## config.mk

```make
export PLATFORM = asap7
export DESIGN_NAME = uart_rx_block_ctrl
export DESIGN_NICKNAME = d
export VERILOG_FILES = /design/src/rtl/uart_pkg.sv /design/src/rtl/uart_idle_timer.sv /design/src/rtl/uart_rx_block_ctrl.sv
export SDC_FILE = /design/constraint.sdc
export NUM_CORES = 1
export LEC_CHECK = 0
export BUFFER_PORTS_ARGS = -buffer_cell BUFx2_ASAP7_75t_R
export CAP_MARGIN = 20
export CORE_MARGIN = 3
export CORE_UTILIZATION = 43
export CORNER = BC
export CTS_CLUSTER_DIAMETER = 5
export CTS_CLUSTER_SIZE = 40
export DETAILED_ROUTE_END_ITERATION = 8
export HOLD_SLACK_MARGIN = 3.0
export PLACE_DENSITY = 0.66
export RECOVER_POWER = 100
export SKIP_LAST_GASP = 1
export SLEW_MARGIN = 20
export SYNTH_ARGS = -nofsm -noshare
export SYNTH_HDL_FRONTEND = slang
export SYNTH_SLANG_ARGS = --single-unit
```

## constraint.sdc

```tcl
# times in ps, capacitances in fF
create_clock -name Clk -period 320 [get_ports Clk]
set_clock_uncertainty 20 [all_clocks]
set_input_delay 16 -clock Clk [delete_from_list [all_inputs] [get_ports Clk]]
set_output_delay 16 -clock Clk [all_outputs]
set_load 3 [all_outputs]
```

## src/rtl/uart_pkg.sv

```systemverilog
// Shared definitions for the UART receive path.
package uart_pkg;

  localparam int unsigned UART_BYTE_W           = 8;
  localparam int unsigned UART_BLOCK_BYTES_DEF  = 16;

  // Block assembler states.
  typedef enum logic [1:0] {
    ST_IDLE    = 2'd0,
    ST_COLLECT = 2'd1,
    ST_HOLD    = 2'd2
  } rx_blk_state_e;

endpackage : uart_pkg

```

## src/rtl/uart_idle_timer.sv

```systemverilog
// Inter-byte idle timer: counts tick pulses until cleared, flags when the limit is reached.
module uart_idle_timer #(
  parameter int unsigned TO_W = 16
) (
  input  logic            Clk,
  input  logic            Rst,
  input  logic            clear,
  input  logic            tick,
  input  logic [TO_W-1:0] limit,
  output logic            expired
);

  logic [TO_W-1:0] count_q;
  logic [TO_W-1:0] count_d;

  // Next count: clear wins, otherwise count ticks and stick at full scale.
  always_comb begin
    count_d = count_q;
    if (clear) begin
      count_d = '0;
    end else if (tick && (count_q != '1)) begin
      count_d = count_q + TO_W'(1);
    end
  end

  // Counter register.
  always_ff @(posedge Clk) begin
    if (Rst) begin
      count_q <= '0;
    end else begin
      count_q <= count_d;
    end
  end

  // A zero limit disables expiry.
  assign expired = (limit != '0) && (count_q >= limit);

endmodule : uart_idle_timer

```

## src/rtl/uart_rx_block_ctrl.sv

```systemverilog
// Assembles received UART bytes into fixed-size blocks, discarding partial blocks on error or timeout.
module uart_rx_block_ctrl
  import uart_pkg::*;
#(
  parameter int unsigned BLOCK_BYTES = UART_BLOCK_BYTES_DEF,
  parameter int unsigned TO_W        = 16
) (
  input  logic                                Clk,
  input  logic                                Rst,
  input  logic                                En,
  input  logic                                baud_clk,
  input  logic [UART_BYTE_W-1:0]              s_axis_tdata,
  input  logic                                s_axis_tvalid,
  output logic                                s_axis_tready,
  input  logic                                rx_frame_error,
  input  logic                                rx_parity_error,
  input  logic                                rx_overrun_error,
  input  logic [TO_W-1:0]                     timeout_ticks,
  output logic [UART_BYTE_W*BLOCK_BYTES-1:0]  m_axis_tdata,
  output logic                                m_axis_tvalid,
  input  logic                                m_axis_tready,
  output logic [$clog2(BLOCK_BYTES+1)-1:0]    byte_idx,
  output logic                                drop_err,
  output logic                                drop_timeout,
  output logic [7:0]                          drop_cnt
);

  localparam int unsigned IDX_W  = $clog2(BLOCK_BYTES + 1);
  localparam int unsigned DATA_W = UART_BYTE_W * BLOCK_BYTES;

  rx_blk_state_e     state_q, state_d;
  logic [DATA_W-1:0] data_q, data_d;
  logic              valid_q, valid_d;
  logic [IDX_W-1:0]  idx_q, idx_d;
  logic              derr_q, derr_d;
  logic              dto_q, dto_d;
  logic [7:0]        dcnt_q, dcnt_d;

  logic accept;
  logic rx_err;
  logic in_collect;
  logic timer_clear;
  logic timer_expired;
  logic drop_bump;

  // Ready is a direct function of state so a byte can be taken in the same cycle it is offered.
  assign s_axis_tready = En && !Rst && (state_q != ST_HOLD);
  assign accept        = s_axis_tvalid && s_axis_tready;
  assign rx_err        = rx_frame_error || rx_parity_error || rx_overrun_error;
  assign in_collect    = (state_q == ST_COLLECT);
  // Timer only runs while a partial block is waiting for its next byte.
  assign timer_clear   = !En || !in_collect || accept || rx_err || timer_expired;

  uart_idle_timer #(
    .TO_W (TO_W)
  ) u_idle_timer (
    .Clk     (Clk),
    .Rst     (Rst),
    .clear   (timer_clear),
    .tick    (baud_clk),
    .limit   (timeout_ticks),
    .expired (timer_expired)
  );

  // Next-state and output computation; error beats byte beats timeout.
  always_comb begin
    state_d   = state_q;
    data_d    = data_q;
    valid_d   = valid_q;
    idx_d     = idx_q;
    derr_d    = 1'b0;
    dto_d     = 1'b0;
    dcnt_d    = dcnt_q;
    drop_bump = 1'b0;

    case (state_q)
      ST_HOLD: begin
        // Held block is immune to enable and receiver errors until taken.
        if (valid_q && m_axis_tready) begin
          valid_d = 1'b0;
          idx_d   = '0;
          state_d = ST_IDLE;
        end
      end
      default: begin
        if (!En) begin
          idx_d   = '0;
          state_d = ST_IDLE;
        end else if (rx_err) begin
          idx_d     = '0;
          state_d   = ST_IDLE;
          derr_d    = 1'b1;
          drop_bump = 1'b1;
        end else if (accept) begin
          for (int unsigned k = 0; k < BLOCK_BYTES; k++) begin
            if (idx_q == IDX_W'(k)) begin
              data_d[UART_BYTE_W*k +: UART_BYTE_W] = s_axis_tdata;
            end
          end
          idx_d = idx_q + IDX_W'(1);
          if (idx_q == IDX_W'(BLOCK_BYTES - 1)) begin
            state_d = ST_HOLD;
            valid_d = 1'b1;
          end else begin
            state_d = ST_COLLECT;
          end
        end else if (in_collect && timer_expired) begin
          idx_d     = '0;
          state_d   = ST_IDLE;
          dto_d     = 1'b1;
          drop_bump = 1'b1;
        end
      end
    endcase

    if (drop_bump && (dcnt_q != 8'hFF)) begin
      dcnt_d = dcnt_q + 8'd1;
    end
  end

  // State and registered outputs.
  always_ff @(posedge Clk) begin
    if (Rst) begin
      state_q <= ST_IDLE;
      data_q  <= '0;
      valid_q <= 1'b0;
      idx_q   <= '0;
      derr_q  <= 1'b0;
      dto_q   <= 1'b0;
      dcnt_q  <= '0;
    end else begin
      state_q <= state_d;
      data_q  <= data_d;
      valid_q <= valid_d;
      idx_q   <= idx_d;
      derr_q  <= derr_d;
      dto_q   <= dto_d;
      dcnt_q  <= dcnt_d;
    end
  end

  assign m_axis_tdata  = data_q;
  assign m_axis_tvalid = valid_q;
  assign byte_idx      = idx_q;
  assign drop_err      = derr_q;
  assign drop_timeout  = dto_q;
  assign drop_cnt      = dcnt_q;

endmodule : uart_rx_block_ctrl

```

* Word level (Yosys, flattened, before mapping) *
Index checks and enable logic that the tools add are counted.

storage, ports and cells
  input bits = 33
  register bits = 162
  output and inout bits = 145

operators by class
  bitwise logic cells = 3
  order comparisons = 1
  add/subtract/negate cells = 3
  equality and inequality tests = 23
  reduce and logical (&&, ||, !) cells = 43
  muxes and demuxes = 25

operator list
  operator                                       count
  AND reduction 5 bit                            17
  == test 5 x 4 -> 1 bit, second input constant  8
  2-to-1 mux 5 bit                               6
  == test 5 x 3 -> 1 bit, second input constant  4
  adder 16 x 1 -> 16 bit, second input constant  1
  greater-or-equal comparator 16 bit             1
  != test 16 bit, second input constant          1
  nonzero test 16 bit                            1
  2-to-1 mux 2 bit                               7
  2-to-1 mux 1 bit                               12
  == test 5 x 2 -> 1 bit, second input constant  2
  adder 8 x 1 -> 8 bit, second input constant    1
  logical AND 1 bit                              8
  != test 8 bit, second input constant           1
  logical OR 1 bit                               6
  nonzero test 2 bit                             3
  adder 5 x 1 -> 5 bit, second input constant    1
  == test 5 x 1 -> 1 bit, second input constant  1
  logical NOT 5 bit                              1
  != test 5 x 1 -> 1 bit, second input constant  1
  != test 2 bit, second input constant           2
  OR reduction 4 bit                             1
  logical NOT 1 bit                              3
  NOT 1 bit                                      3
  6 further kinds                                6

* Logic depth before layout (Yosys ltp) *
Gate-level depths: netlist (run 1).

  depth in word-level cells = 9
  gate-level depth with buffers = 11
  gate-level depth less buffers = 7

* Cells and area by module *
A second synthesis (run 1) with hierarchy kept.

unflattened totals
  cell total of the unflattened synthesis = 823
  area total of the unflattened synthesis = 107.163 µm²

by module, submodules not included
  module              area each (µm²)  cells each  instances
  uart_rx_block_ctrl  90.469           696         1
  uart_idle_timer     16.694           127         1

* Worst setup path after synthesis (run 1) *
Ideal clock, no wire load.

  path kind = register to register
  from = register state_q[0]
  to = register data_q[16] (netlist: m_axis_tdata[16])
  data arrival time = 228.8 ps
  stages on the path, launching flop included = 11
  data required time = 284.8 ps
  path slack = 56.0 ps
  library setup time = 15.2 ps
  path through = DFFHQNx1 -> INVx1 -> OA211x2 -> BUFx6f -> AND4x1 -> BUFx6f -> AND4x1 -> BUFx6f -> BUFx6f -> AO21x1 -> OA211x2

on the way
  word-level cells in the longest chain between the ends = 4
  elaborated cells on any way between the ends = 6
  classes of those cells = 2 x eq/ne; 1 x bitwise; 3 x reduce/logical

RTL lines
  what                           line                       RTL
  start: declaration             uart_rx_block_ctrl.sv:31   rx_blk_state_e state_q, state_d;
  start signal: assignment       uart_rx_block_ctrl.sv:132  state_q <= state_d;
  != test 2 bit                  uart_rx_block_ctrl.sv:47   assign s_axis_tready = En && !Rst && (state_q != ST_HOLD);
  logical AND 1 bit              uart_rx_block_ctrl.sv:47
  named net s_axis_tready        uart_rx_block_ctrl.sv:14   output logic s_axis_tready,
  logical AND 1 bit              uart_rx_block_ctrl.sv:48   assign accept = s_axis_tvalid && s_axis_tready;
  AND reduction 5 bit (no line)  n/a
  end signal: assignment         uart_rx_block_ctrl.sv:133  data_q <= data_d;
  end: declaration               uart_rx_block_ctrl.sv:32   logic [DATA_W-1:0] data_q, data_d;

The timed path passes the listed nets, and every way through them passes these cells.
A chain may end at the register's enable or synchronous reset.

* Worst setup path after layout (run 1) *
  from = register state_q[0]
  to = register data_q[114] (netlist: m_axis_tdata[114])

on the way
  word-level cells in the longest chain between the ends = 4
  elaborated cells on any way between the ends = 6
  classes of those cells = 2 x eq/ne; 1 x bitwise; 3 x reduce/logical

RTL lines
  what                             line
  != test 2 bit                    uart_rx_block_ctrl.sv:47
  logical AND 1 bit                uart_rx_block_ctrl.sv:47
  logical AND 1 bit                uart_rx_block_ctrl.sv:48
  AND reduction 5 bit (no line) *  n/a

Mark *: on every way between the ends. The rest lies on a longest branch, timed or not.

==> results of run 1 <==
## final cells by class
| cell class | count | area share |
|---|---|---|
| clock buffers | 18 | 0.0291 |
| clock inverters | 14 | 0.0171 |
| inverters | 151 | 0.0509 |
| multi-input cells | 474 | 0.374 |
| flip-flops and latches | 162 | 0.361 |
| well taps | 114 | 0.0254 |
| repair buffers | 252 | 0.142 |
## kinds of logic after synthesis
logic type | Yosys count | share of synthesized area
flip-flops | 162 | 0.436
XOR/XNOR | 11 | 0.0164
AO/OA/AOI/OAI | 320 | 0.313
AND/OR/NAND/NOR | 141 | 0.119
buffers and inverters | 212 | 0.113
adder cells (fa/ha/maj) | 2 | 0.00242
## Yosys cell counts
cell type  instances  area (um2)
DFFHQNx1         162        47.2
INVx1            150        6.56
OA211x2          143        16.7
AO21x1           140        12.2
BUFx2             44        3.21
NAND2x1           30        2.62
AND3x1            24        2.10
OR3x1             21        1.84
AND2x2            19        1.66
NOR2x1            15        1.31
BUFx6f            14        2.04
OAI21x1            9        1.05
OR2x2              9       0.787
OR4x1              9       0.919
OA21x2             6       0.612
AND4x1             5       0.510
AOI21x1            5       0.583
OR5x1              5       0.583
XNOR2x2            5       0.802
XOR2x2             5       0.802
OA22x2             4       0.583
AO22x1             3       0.394
AO32x1             3       0.350
AO211x2            2       0.467
AOI211x1           2       0.350
BUFx3              2       0.175
MAJx2              2       0.262
NOR3x1             2       0.321
AND4x2             1       0.117
AO222x2            1       0.175
AO31x2             1       0.233
BUFx4f             1       0.117
INVx5              1       0.102
NAND3x1            1       0.160
OA222x2            1       0.175
XNOR2x1            1       0.175
## worst paths after layout
path / end / slack, ps / from
max: m_axis_tdata[114] / 8 / state_q[0]
min: drop_cnt[6] / 7 / s_axis_tvalid
max reg2reg: m_axis_tdata[114] / 8 / state_q[0]
min reg2reg: drop_cnt[6] / 32 / drop_cnt[6]
## per-layer routing
layer  part of all wire  vias up  global-route usage
M5                0.052        0              0.0253
M3                 0.45      488               0.142
M1                    -     3343                   -
M7                    0        -                   0
M4                 0.13      117              0.0415
M2                 0.36     4686               0.158
M6                    0        0                   0
## where the power goes
group / total [W] / internal, W / leakage (nW) / switching, W
combinational: 0.0000698 / 0.0000283 / 60.8 / 0.0000414
sequential: 0.000766 / 0.000765 / 26.7 / 0.00000142
clock: 0.000719 / 0.000370 / 4.81 / 0.000349
total: 0.00156 / 0.00116 / 92.3 / 0.000392
## state kept, by name, indices dropped and copies added, names as in the netlist
| signal | count |
|---|---|
| byte_idx | 5 |
| drop_cnt | 8 |
| drop_err | 1 |
| drop_timeout | 1 |
| m_axis_tdata | 128 |
| m_axis_tvalid | 1 |
| state_q | 2 |
| u_idle_timer.count_q | 16 |
## tightest hold or removal path: stages
cell	delay, ps
BUFx2	10
BUFx2	13
AO21x1	12
OR3x1	11
AO211x2	20
NAND3x1	7
AND3x1	12
## metrics by stage
stage	hold slack, ps	std cells	instance area (um2)	utilization
finish	6.91	1185	131	0.537
global route	5.03	1185	131	0.537
CTS	5.28	1183	131	0.536
detailed placement	19.7	1086	120	0.492
global placement	19.8	1086	120	0.492
floorplan	6.30	848	108	-
## what timing repair did
item | in CTS | in global routing
endpoints found under the setup margin | 0 | 7
hold buffers | 65 | 2
gates resized for setup | 0 | 5
setup buffers | 0 | 0
hold endpoints to repair | 161 | 2
==> impl_results.md, run 1 <==
- Outcome: completed
- Final Hold Viols: 0
- CP endpoint kind: flip-flop
- M2 WL: 1110 um
- Total grt overflow: 0
- DR pass1 iterations: 4
- Crit path DAT: 351 ps
- Critical Path Max Stage Delay: 44 ps
- Layout Nets: 1091
- Ys Warns: 1
- CP max FO: 36
- H-tree depth: 4
- Max_slew headroom: 0.478
- CTS Buf Count: 17
- Reg area: 47.2 um2
- Distinct cells, synth: 36
- Syn_nets: 881
- Commonest non-fill, non-tap cells in the layout: 245 x BUFx2, 162 x DFFHQNx1, 150 x INVx1
- Fillers: 1368
- Number of vias per cell: 7.29
- Crit path cell chain: INVx1 > OA211x2 > AND4x2 > AND4x1 > BUFx4 > NAND2x1 > OA211x2 > BUFx2
- Power Total: 0.00156 W
- # IOs: 178
- Kind of critical path: flip-flop to flip-flop
- CORE AREA: 244 um2
- Wire length per cell: 2.59 um
- Mapped Area: 108 um2
- Seq cells post-synth: 162
- Reg clk slew, reported paths: 14 ps
- Max_cap viols: 0
- Die X: 21.9 um
- Mean Syn Cell Area: 0.128 um2
- Die Ht: 21.9 um
- Cell depth of the worst flop-to-flop path: 8
- RSZ-0062 raised after global routing: false
- Port Buffers: 177
- Number of global-route vias before repair: 7737
- WL M3: 1390 um
- Full die area: 478 um2
- Clock buffer depth: 2
- Nature of the critical path startpoint: flip-flop
- Largest net degree at the start of global routing: 142
- Worst Max-Slew Pin Slew: 167 ps
- # DRC: 0
- Clock latency on the worst-skew pair: 63 ps
- Row count: 57
- Total length of routed wires: 3070 um
- Final TNS setup: 0 ps
- First-pass GRT wire length: 4530 um
- Post-route ant nets: 0
- CP most frequent cell: OA211x2
- Min Tclk post-route: 312 ps
- Vias after detailed routing: 8634
- Mapped Cells: 848
- Initial cell density of the core: 0.445
- Fin worst setup slack: 8.46 ps
- Max Fclk: 3210 MHz
- Final setup vio count: 0
- Clk sinks: 162
- Post-DP HPWL: 2170 um
- Max-slew violations: 0
- Worst EP required: 359 ps
- Worst hold stages: 7
- Crit-path slowest cell: DFFHQNx1
- GRT Resource Usage Total: 0.0748
- Critical path depth: 8
- Area grow syn2layout: 20.8%
- Pleak: 92.3 nW
- PwrDens: 11900 mW/mm2
- CTS tree: built
- Clk root buf: BUFx4
- Seq/Total Area, Yosys: 0.436
- Commonest non-fill, non-tap cell in the layout: BUFx2
- Iter 0 DRT Violations: 280
- Post-route clock period utilization: 0.974
- Routability cong.: 0.528
- Diodes inserted: 0
- Multi-input logic area: 49.0 um2
- Bufs and invs on worst path: 3
- Layout cell share with drive strength beyond 1: 0.454
- Place WS: 15.4 ps
- Critical path's top delay family: simple AND/OR/NAND/NOR gates
- M4 Wirelength: 408 um
- Hold Path Class: primary input to flip-flop
- Peak supply drop: 4.43 mV
No activity file was read; power rests on OpenSTA's default activity.
==> run 2: changes to the inputs <==
--- a/config.mk
+++ b/config.mk
@@ -13,6 +13,7 @@
 export CTS_CLUSTER_DIAMETER = 5
 export CTS_CLUSTER_SIZE = 40
 export DETAILED_ROUTE_END_ITERATION = 8
+export GPL_TIMING_DRIVEN = 0
 export HOLD_SLACK_MARGIN = 3.0
 export PLACE_DENSITY = 0.66
 export RECOVER_POWER = 100
==> run 2 against run 1 <==
Worst hold slack got worse by 0.42 ps. Global-route usage increased by 0.36 points. Maximum frequency increased by 2.5%.
==> impl_results.md, run 2 (same netlist as run 1, synthesis figures left out) <==
- Outcome: completed
- Max_slew headroom: 0.827 (+0.349)
- Pleak: 97.4 nW (+5.4%)
- Number of global-route vias before repair: 7990 (+3.3%)
- CORE AREA: 244 um2 (unchanged)
- Layout Nets: 1150 (+5.4%)
- Commonest non-fill, non-tap cells in the layout: 299 x BUFx2, 162 x DFFHQNx1, 150 x INVx1
- Row count: 57 (unchanged)
- Area grow syn2layout: 25.0%
- Post-route clock period utilization: 0.950 (-0.0241)
- Total length of routed wires: 3230 um (+5.2%)
- Post-DP HPWL: 2430 um (+12%)
- Postcts setup bufs: 0 (unchanged)
- Vias after detailed routing: 8993 (+4.2%)
- Initial cell density of the core: 0.445 (unchanged)
- Post-route ant nets: 0 (unchanged)
- Hold Path Class: primary input to flip-flop
- CTS Buf Count: 17 (unchanged)
- Total grt overflow: 0 (unchanged)
- Final Hold Viols: 0 (unchanged)
- CP max FO: 10 (-72%)
- Die Ht: 21.9 um (unchanged)
- Clock buffer depth: 2 (unchanged)
- Clk sinks: 162 (unchanged)
- Commonest non-fill, non-tap cell in the layout: BUFx2
- Max_cap viols: 0 (unchanged)
- Hold Worst Slack: 6.48 ps (-0.424 ps)
- Peak supply drop: 4.37 mV (-1.5%)
- Worst Max-Slew Pin Slew: 55.2 ps (-112 ps)
- Crit-path slowest cell: DFFHQNx1
- Clock latency on the worst-skew pair: 63 ps (about the same)
- Port Buffers: 176 (-0.56%)
- Critical path's top delay family: buffers and inverters
- Fillers: 1341 (-2.0%)
- PwrDens: 11900 mW/mm2 (+0.13%)
- GRT Resource Usage Total: 0.0784 (+0.00364)
- Critical Path Max Stage Delay: 44 ps (about the same)
- Finished Layout Cells: 1243 (+4.9%)
- Crit path cell chain: INVx1 > OA211x2 > BUFx6f > AND4x1 > BUFx2 > BUFx6f > AND4x1 > BUFx6f > BUFx6f > AO21x1 > OA211x2 > BUFx2
- CTS tree: built
- # DRC: 0 (unchanged)
- Clk root buf: BUFx4
- Cells after DPL: 1138 (+4.8%)
- DR pass1 iterations: 4 (unchanged)
- Iter 0 DRT Violations: 210 (-25%)
- Full die area: 478 um2 (unchanged)
- Number of vias per cell: 7.23 (-0.70%)
- Final setup vio count: 0 (unchanged)
- RSZ-0062 raised after global routing: false
- First-pass GRT wire length: 4700 um (+3.9%)
- Kind of critical path: flip-flop to flip-flop
- WL M3: 1460 um (+5.5%)
- Nature of the critical path startpoint: flip-flop
- Crit path DAT: 338 ps (-12 ps)
- Max reg flops: 128 (unchanged)
- Worst EP required: 355 ps (-5 ps)
- M4 Wirelength: 452 um (+11%)
- Routability cong.: 0.539 (+2.0%)
- Final TNS setup: 0 ps (unchanged)
- Die X: 21.9 um (unchanged)
- Reg clk slew, reported paths: 14 ps (about the same)
- M2 WL: 1160 um (+4.5%)
- Max Fclk: 3290 MHz (+2.5%)
- Diodes inserted: 0 (unchanged)
- Layout cell share with drive strength beyond 1: 0.479 (+0.0254)
- Min Tclk post-route: 304 ps (-7.70 ps)
- H-tree depth: 4 (unchanged)
- Max-slew violations: 0 (unchanged)
- CP endpoint kind: flip-flop
- Wire length per cell: 2.60 um (+0.27%)
- # IOs: 178 (unchanged)
- Largest net degree at the start of global routing: 17 (-88%)
- CP most frequent cell: BUFx6f
- Bufs and invs on worst path: 7 (+4)
run 2: timing repair:
item                      in CTS  in global routing
hold buffers                  74                  0
resized for setup              0                  0
hold endpoints to repair     156                  0
run 2: final cells by class:
type	count	area, um2	area share
Buffer	61	5.26	0.0389
Sequential cell	162	47.2	0.349
Multi-Input combinational cell	474	48.9	0.361
Tap cell	114	3.32	0.0245
Clock inverter	10	1.25	0.00926
Clock buffer	21	4.59	0.0339
Timing Repair Buffer	250	18.2	0.135
Inverter	151	6.66	0.0492
run 2: final timing paths:
kind	start	endpoint	slack [ps]	cells past startpoint
max	state_q[0]	m_axis_tdata[115]	16	12
min	s_axis_tvalid	drop_cnt[6]	6	7
max reg2reg	state_q[0]	m_axis_tdata[115]	16	12
min reg2reg	drop_cnt[6]	drop_cnt[6]	31	2
run 2: metal layers:
metal,GRT usage,share of wire
M2,0.162,0.36
M3,0.151,0.45
M4,0.0460,0.14
M5,0.0252,0.046
M6,0,0
M7,0,0
run 2: tightest hold or removal path, delay by kind of cell:
family | cells | cell delay, ps
simple gates | 3 | 31
compound gates | 2 | 32
buf+inv | 2 | 23
run 2: power by group:
| group | total [W] | internal (W) | leakage [nW] | switching [W] |
|---|---|---|---|---|
| registers | 0.000766 | 0.000765 | 26.7 | 0.00000139 |
| clock network | 0.000766 | 0.000431 | 5.27 | 0.000335 |
| logic | 0.0000796 | 0.0000351 | 65.4 | 0.0000444 |
run 2: stage by stage:
stage,setup WS [ps],power (W),util,instance area [um2]
floorplan,56.0,0.000828,-,108
global placement,38.6,0.000856,0.511,124
detailed placement,39.2,0.000856,0.511,124
CTS,20.0,0.00162,0.557,136
global route,7.77,0.00164,0.556,135
finish,16.2,0.00161,0.556,135
==> run 3: changes to the inputs <==
--- a/config.mk
+++ b/config.mk
@@ -15,6 +15,7 @@
 export DETAILED_ROUTE_END_ITERATION = 8
 export GPL_TIMING_DRIVEN = 0
 export HOLD_SLACK_MARGIN = 3.0
+export MAX_ROUTING_LAYER = M5
 export PLACE_DENSITY = 0.66
 export RECOVER_POWER = 100
 export SKIP_LAST_GASP = 1
==> run 3 against run 2 <==
Non-clock buffer count unchanged. Maximum frequency is 0.12% lower. Critical path depth unchanged. Combinational power about the same. Sequential share of layout area did not move. First-iteration DRC count up 7.6%. Worst setup slack lost 0.37 ps. Design area unchanged. Register-to-register slack hardly changed. Via count fell by 0.34%. Worst hold slack lost 0.57 ps. Largest power group unchanged. Highest routed layer unchanged.
==> impl_results.md, run 3 (same netlist as run 1, synthesis figures left out) <==
- Place WS: 39.1 ps (-0.0911 ps)
- Total length of routed wires: 3230 um (about the same)
- Max reg flops: 128 (unchanged)
- Number of global-route vias before repair: 7969 (-0.26%)
- Full die area: 478 um2 (unchanged)
- Number of vias per cell: 7.21 (-0.34%)
- Port Buffers: 176 (unchanged)
- Clock buffer depth: 2 (unchanged)
- Clock network power share: 0.475 (about the same)
- Initial cell density of the core: 0.445 (unchanged)
- Layout cell share with drive strength beyond 1: 0.479 (unchanged)
- H-tree depth: 4 (unchanged)
- Post-route ant nets: 0 (unchanged)
- FF-to-FF End: m_axis_tdata[115]
- CTS tree: built
- Layout Nets: 1150 (unchanged)
- Post-layout util: 0.556 (unchanged)
- Worst R2R Start: state_q[0]
- Reg clk slew, reported paths: 15 ps (about the same)
- Internal power: 0.00123 W (about the same)
- CORE AREA: 244 um2 (unchanged)
- RSZ-0062 raised after global routing: false
- Max_cap viols: 0 (unchanged)
- Worst hold stages: 7 (unchanged)
- DR pass1 iterations: 4 (unchanged)
- Psw: 0.000381 W (-0.15%)
- Max_slew headroom: 0.824 (-0.00298)
- Row count: 57 (unchanged)
- Iter 0 DRT Violations: 226 (+7.6%)
- Clk sinks: 162 (unchanged)
- Postcts setup bufs: 0 (unchanged)
- Kind of critical path: flip-flop to flip-flop
- Diodes inserted: 0 (unchanged)
- Post-CTS sizing: 0 (unchanged)
- Area grow syn2layout: 25.0% (unchanged)
- Die Ht: 21.9 um (unchanged)
- Max-slew violations: 0 (unchanged)
- Largest net degree at the start of global routing: 17 (unchanged)
- # hold bufs at CTS: 74 (unchanged)
- # IOs: 178 (unchanged)
- Commonest non-fill, non-tap cell in the layout: BUFx2
- Max Fclk: 3290 MHz (-0.12%)
- Final setup vio count: 0 (unchanged)
- Post-route clock period utilization: 0.951 (+0.00116)
- Power share of the sequential group: 0.475 (about the same)
- Crit path DAT: 339 ps (about the same)
- Post-DP HPWL: 2430 um (unchanged)
- Routability cong.: 0.570 (+5.7%)
- Hold Path Class: primary input to flip-flop
- PwrDens: 11900 mW/mm2 (about the same)
- Fin worst setup slack: 15.8 ps (-0.370 ps)
- Final TNS setup: 0 ps (unchanged)
- Comb power frac: 0.049 (about the same)
- Worst Max-Slew Pin Slew: 56.2 ps (+0.954 ps)
- Clock latency on the worst-skew pair: 64 ps (about the same)
- R2R Setup Slk: 16 ps (about the same)
- Peak supply drop: 4.37 mV (+0.16%)
- Hold-critical path endpoint: drop_cnt[6]
- Clk root buf: BUFx4
- Min Tclk post-route: 304 ps (+0.370 ps)
- # DRC: 0 (unchanged)
- Outcome: completed
- Hold Path Origin: s_axis_tvalid
- First-pass GRT wire length: 4710 um (+0.21%)
- CTS Buf Count: 17 (unchanged)
- Vias after detailed routing: 8962 (-0.34%)
- Commonest non-fill, non-tap cells in the layout: 299 x BUFx2, 162 x DFFHQNx1, 150 x INVx1
- Pleak: 97.4 nW (unchanged)
- Switch share: 0.236 (-0.000267)
- Cell depth of the worst flop-to-flop path: 12 (unchanged)
- Hold Worst Slack: 5.92 ps (-0.568 ps)
- CP max FO: 10 (unchanged)
- Power Total: 0.00161 W (about the same)
- Final Hold Viols: 0 (unchanged)
- GRT Resource Usage Total: 0.102 (+0.0237)
- Nature of the critical path startpoint: flip-flop
- Wire length per cell: 2.60 um (about the same)
- Die X: 21.9 um (unchanged)
- CP endpoint kind: flip-flop
- Worst EP required: 354 ps (about the same)
- Total grt overflow: 0 (unchanged)
-- run 3: power by group through the flow --
stage / Clock [W] / Combinational, W / Sequential [W]
CTS: 0.000771 / 0.0000792 / 0.000767
global placement: 0 / 0.0000641 / 0.000792
detailed placement: 0 / 0.0000641 / 0.000792
finish: 0.000766 / 0.0000797 / 0.000766
floorplan: 0 / 0.0000371 / 0.000791
global route: 0.000794 / 0.0000832 / 0.000765
-- run 3: worst max path at each step --
stage / start / endpoint / slack (ps)
2_1_floorplan: state_q[0] / m_axis_tdata[16] / 56
3_3_place_gp: state_q[0] / m_axis_tdata[85] / 39
3_5_place_dp: state_q[0] / m_axis_tdata[83] / 39
4_1_cts: state_q[0] / m_axis_tdata[126] / 20
5_1_grt: state_q[0] / m_axis_tdata[126] / 8
6_report: state_q[0] / m_axis_tdata[115] / 16
-- run 3: layout make-up --
class,count,area (um2)
sequential,162,47.2
inverter,151,6.66
timing repair buffer,250,18.2
clock buffer,21,4.59
multi-input combinational,474,48.9
buffer,61,5.26
fill,1341,108
tap,114,3.32
clock inverter,10,1.25
-- run 3: metal layers --
metal | wire length [um] | global-route usage | share of wire
M7 | 0 | - | 0
M6 | 0 | - | 0
M5 | 150 | 0.0252 | 0.046
M4 | 409 | 0.0379 | 0.13
M3 | 1460 | 0.151 | 0.45
M2 | 1210 | 0.169 | 0.37
-- run 3: critical path, cell delays in order (launching register included) --
cell      delay, ps
DFFHQNx1         44
INVx1            21
OA211x2          25
BUFx6f           15
AND4x1           27
BUFx2            17
BUFx6f           15
AND4x1           25
BUFx6f           17
BUFx6f           18
AO21x1           14
OA211x2          19
BUFx2            13
-- run 3: stage by stage --
step                std cells  area, um2
floorplan                 848        108
global placement         1138        124
detailed placement       1138        124
CTS                      1243        136
global route             1243        135
finish                   1243        135
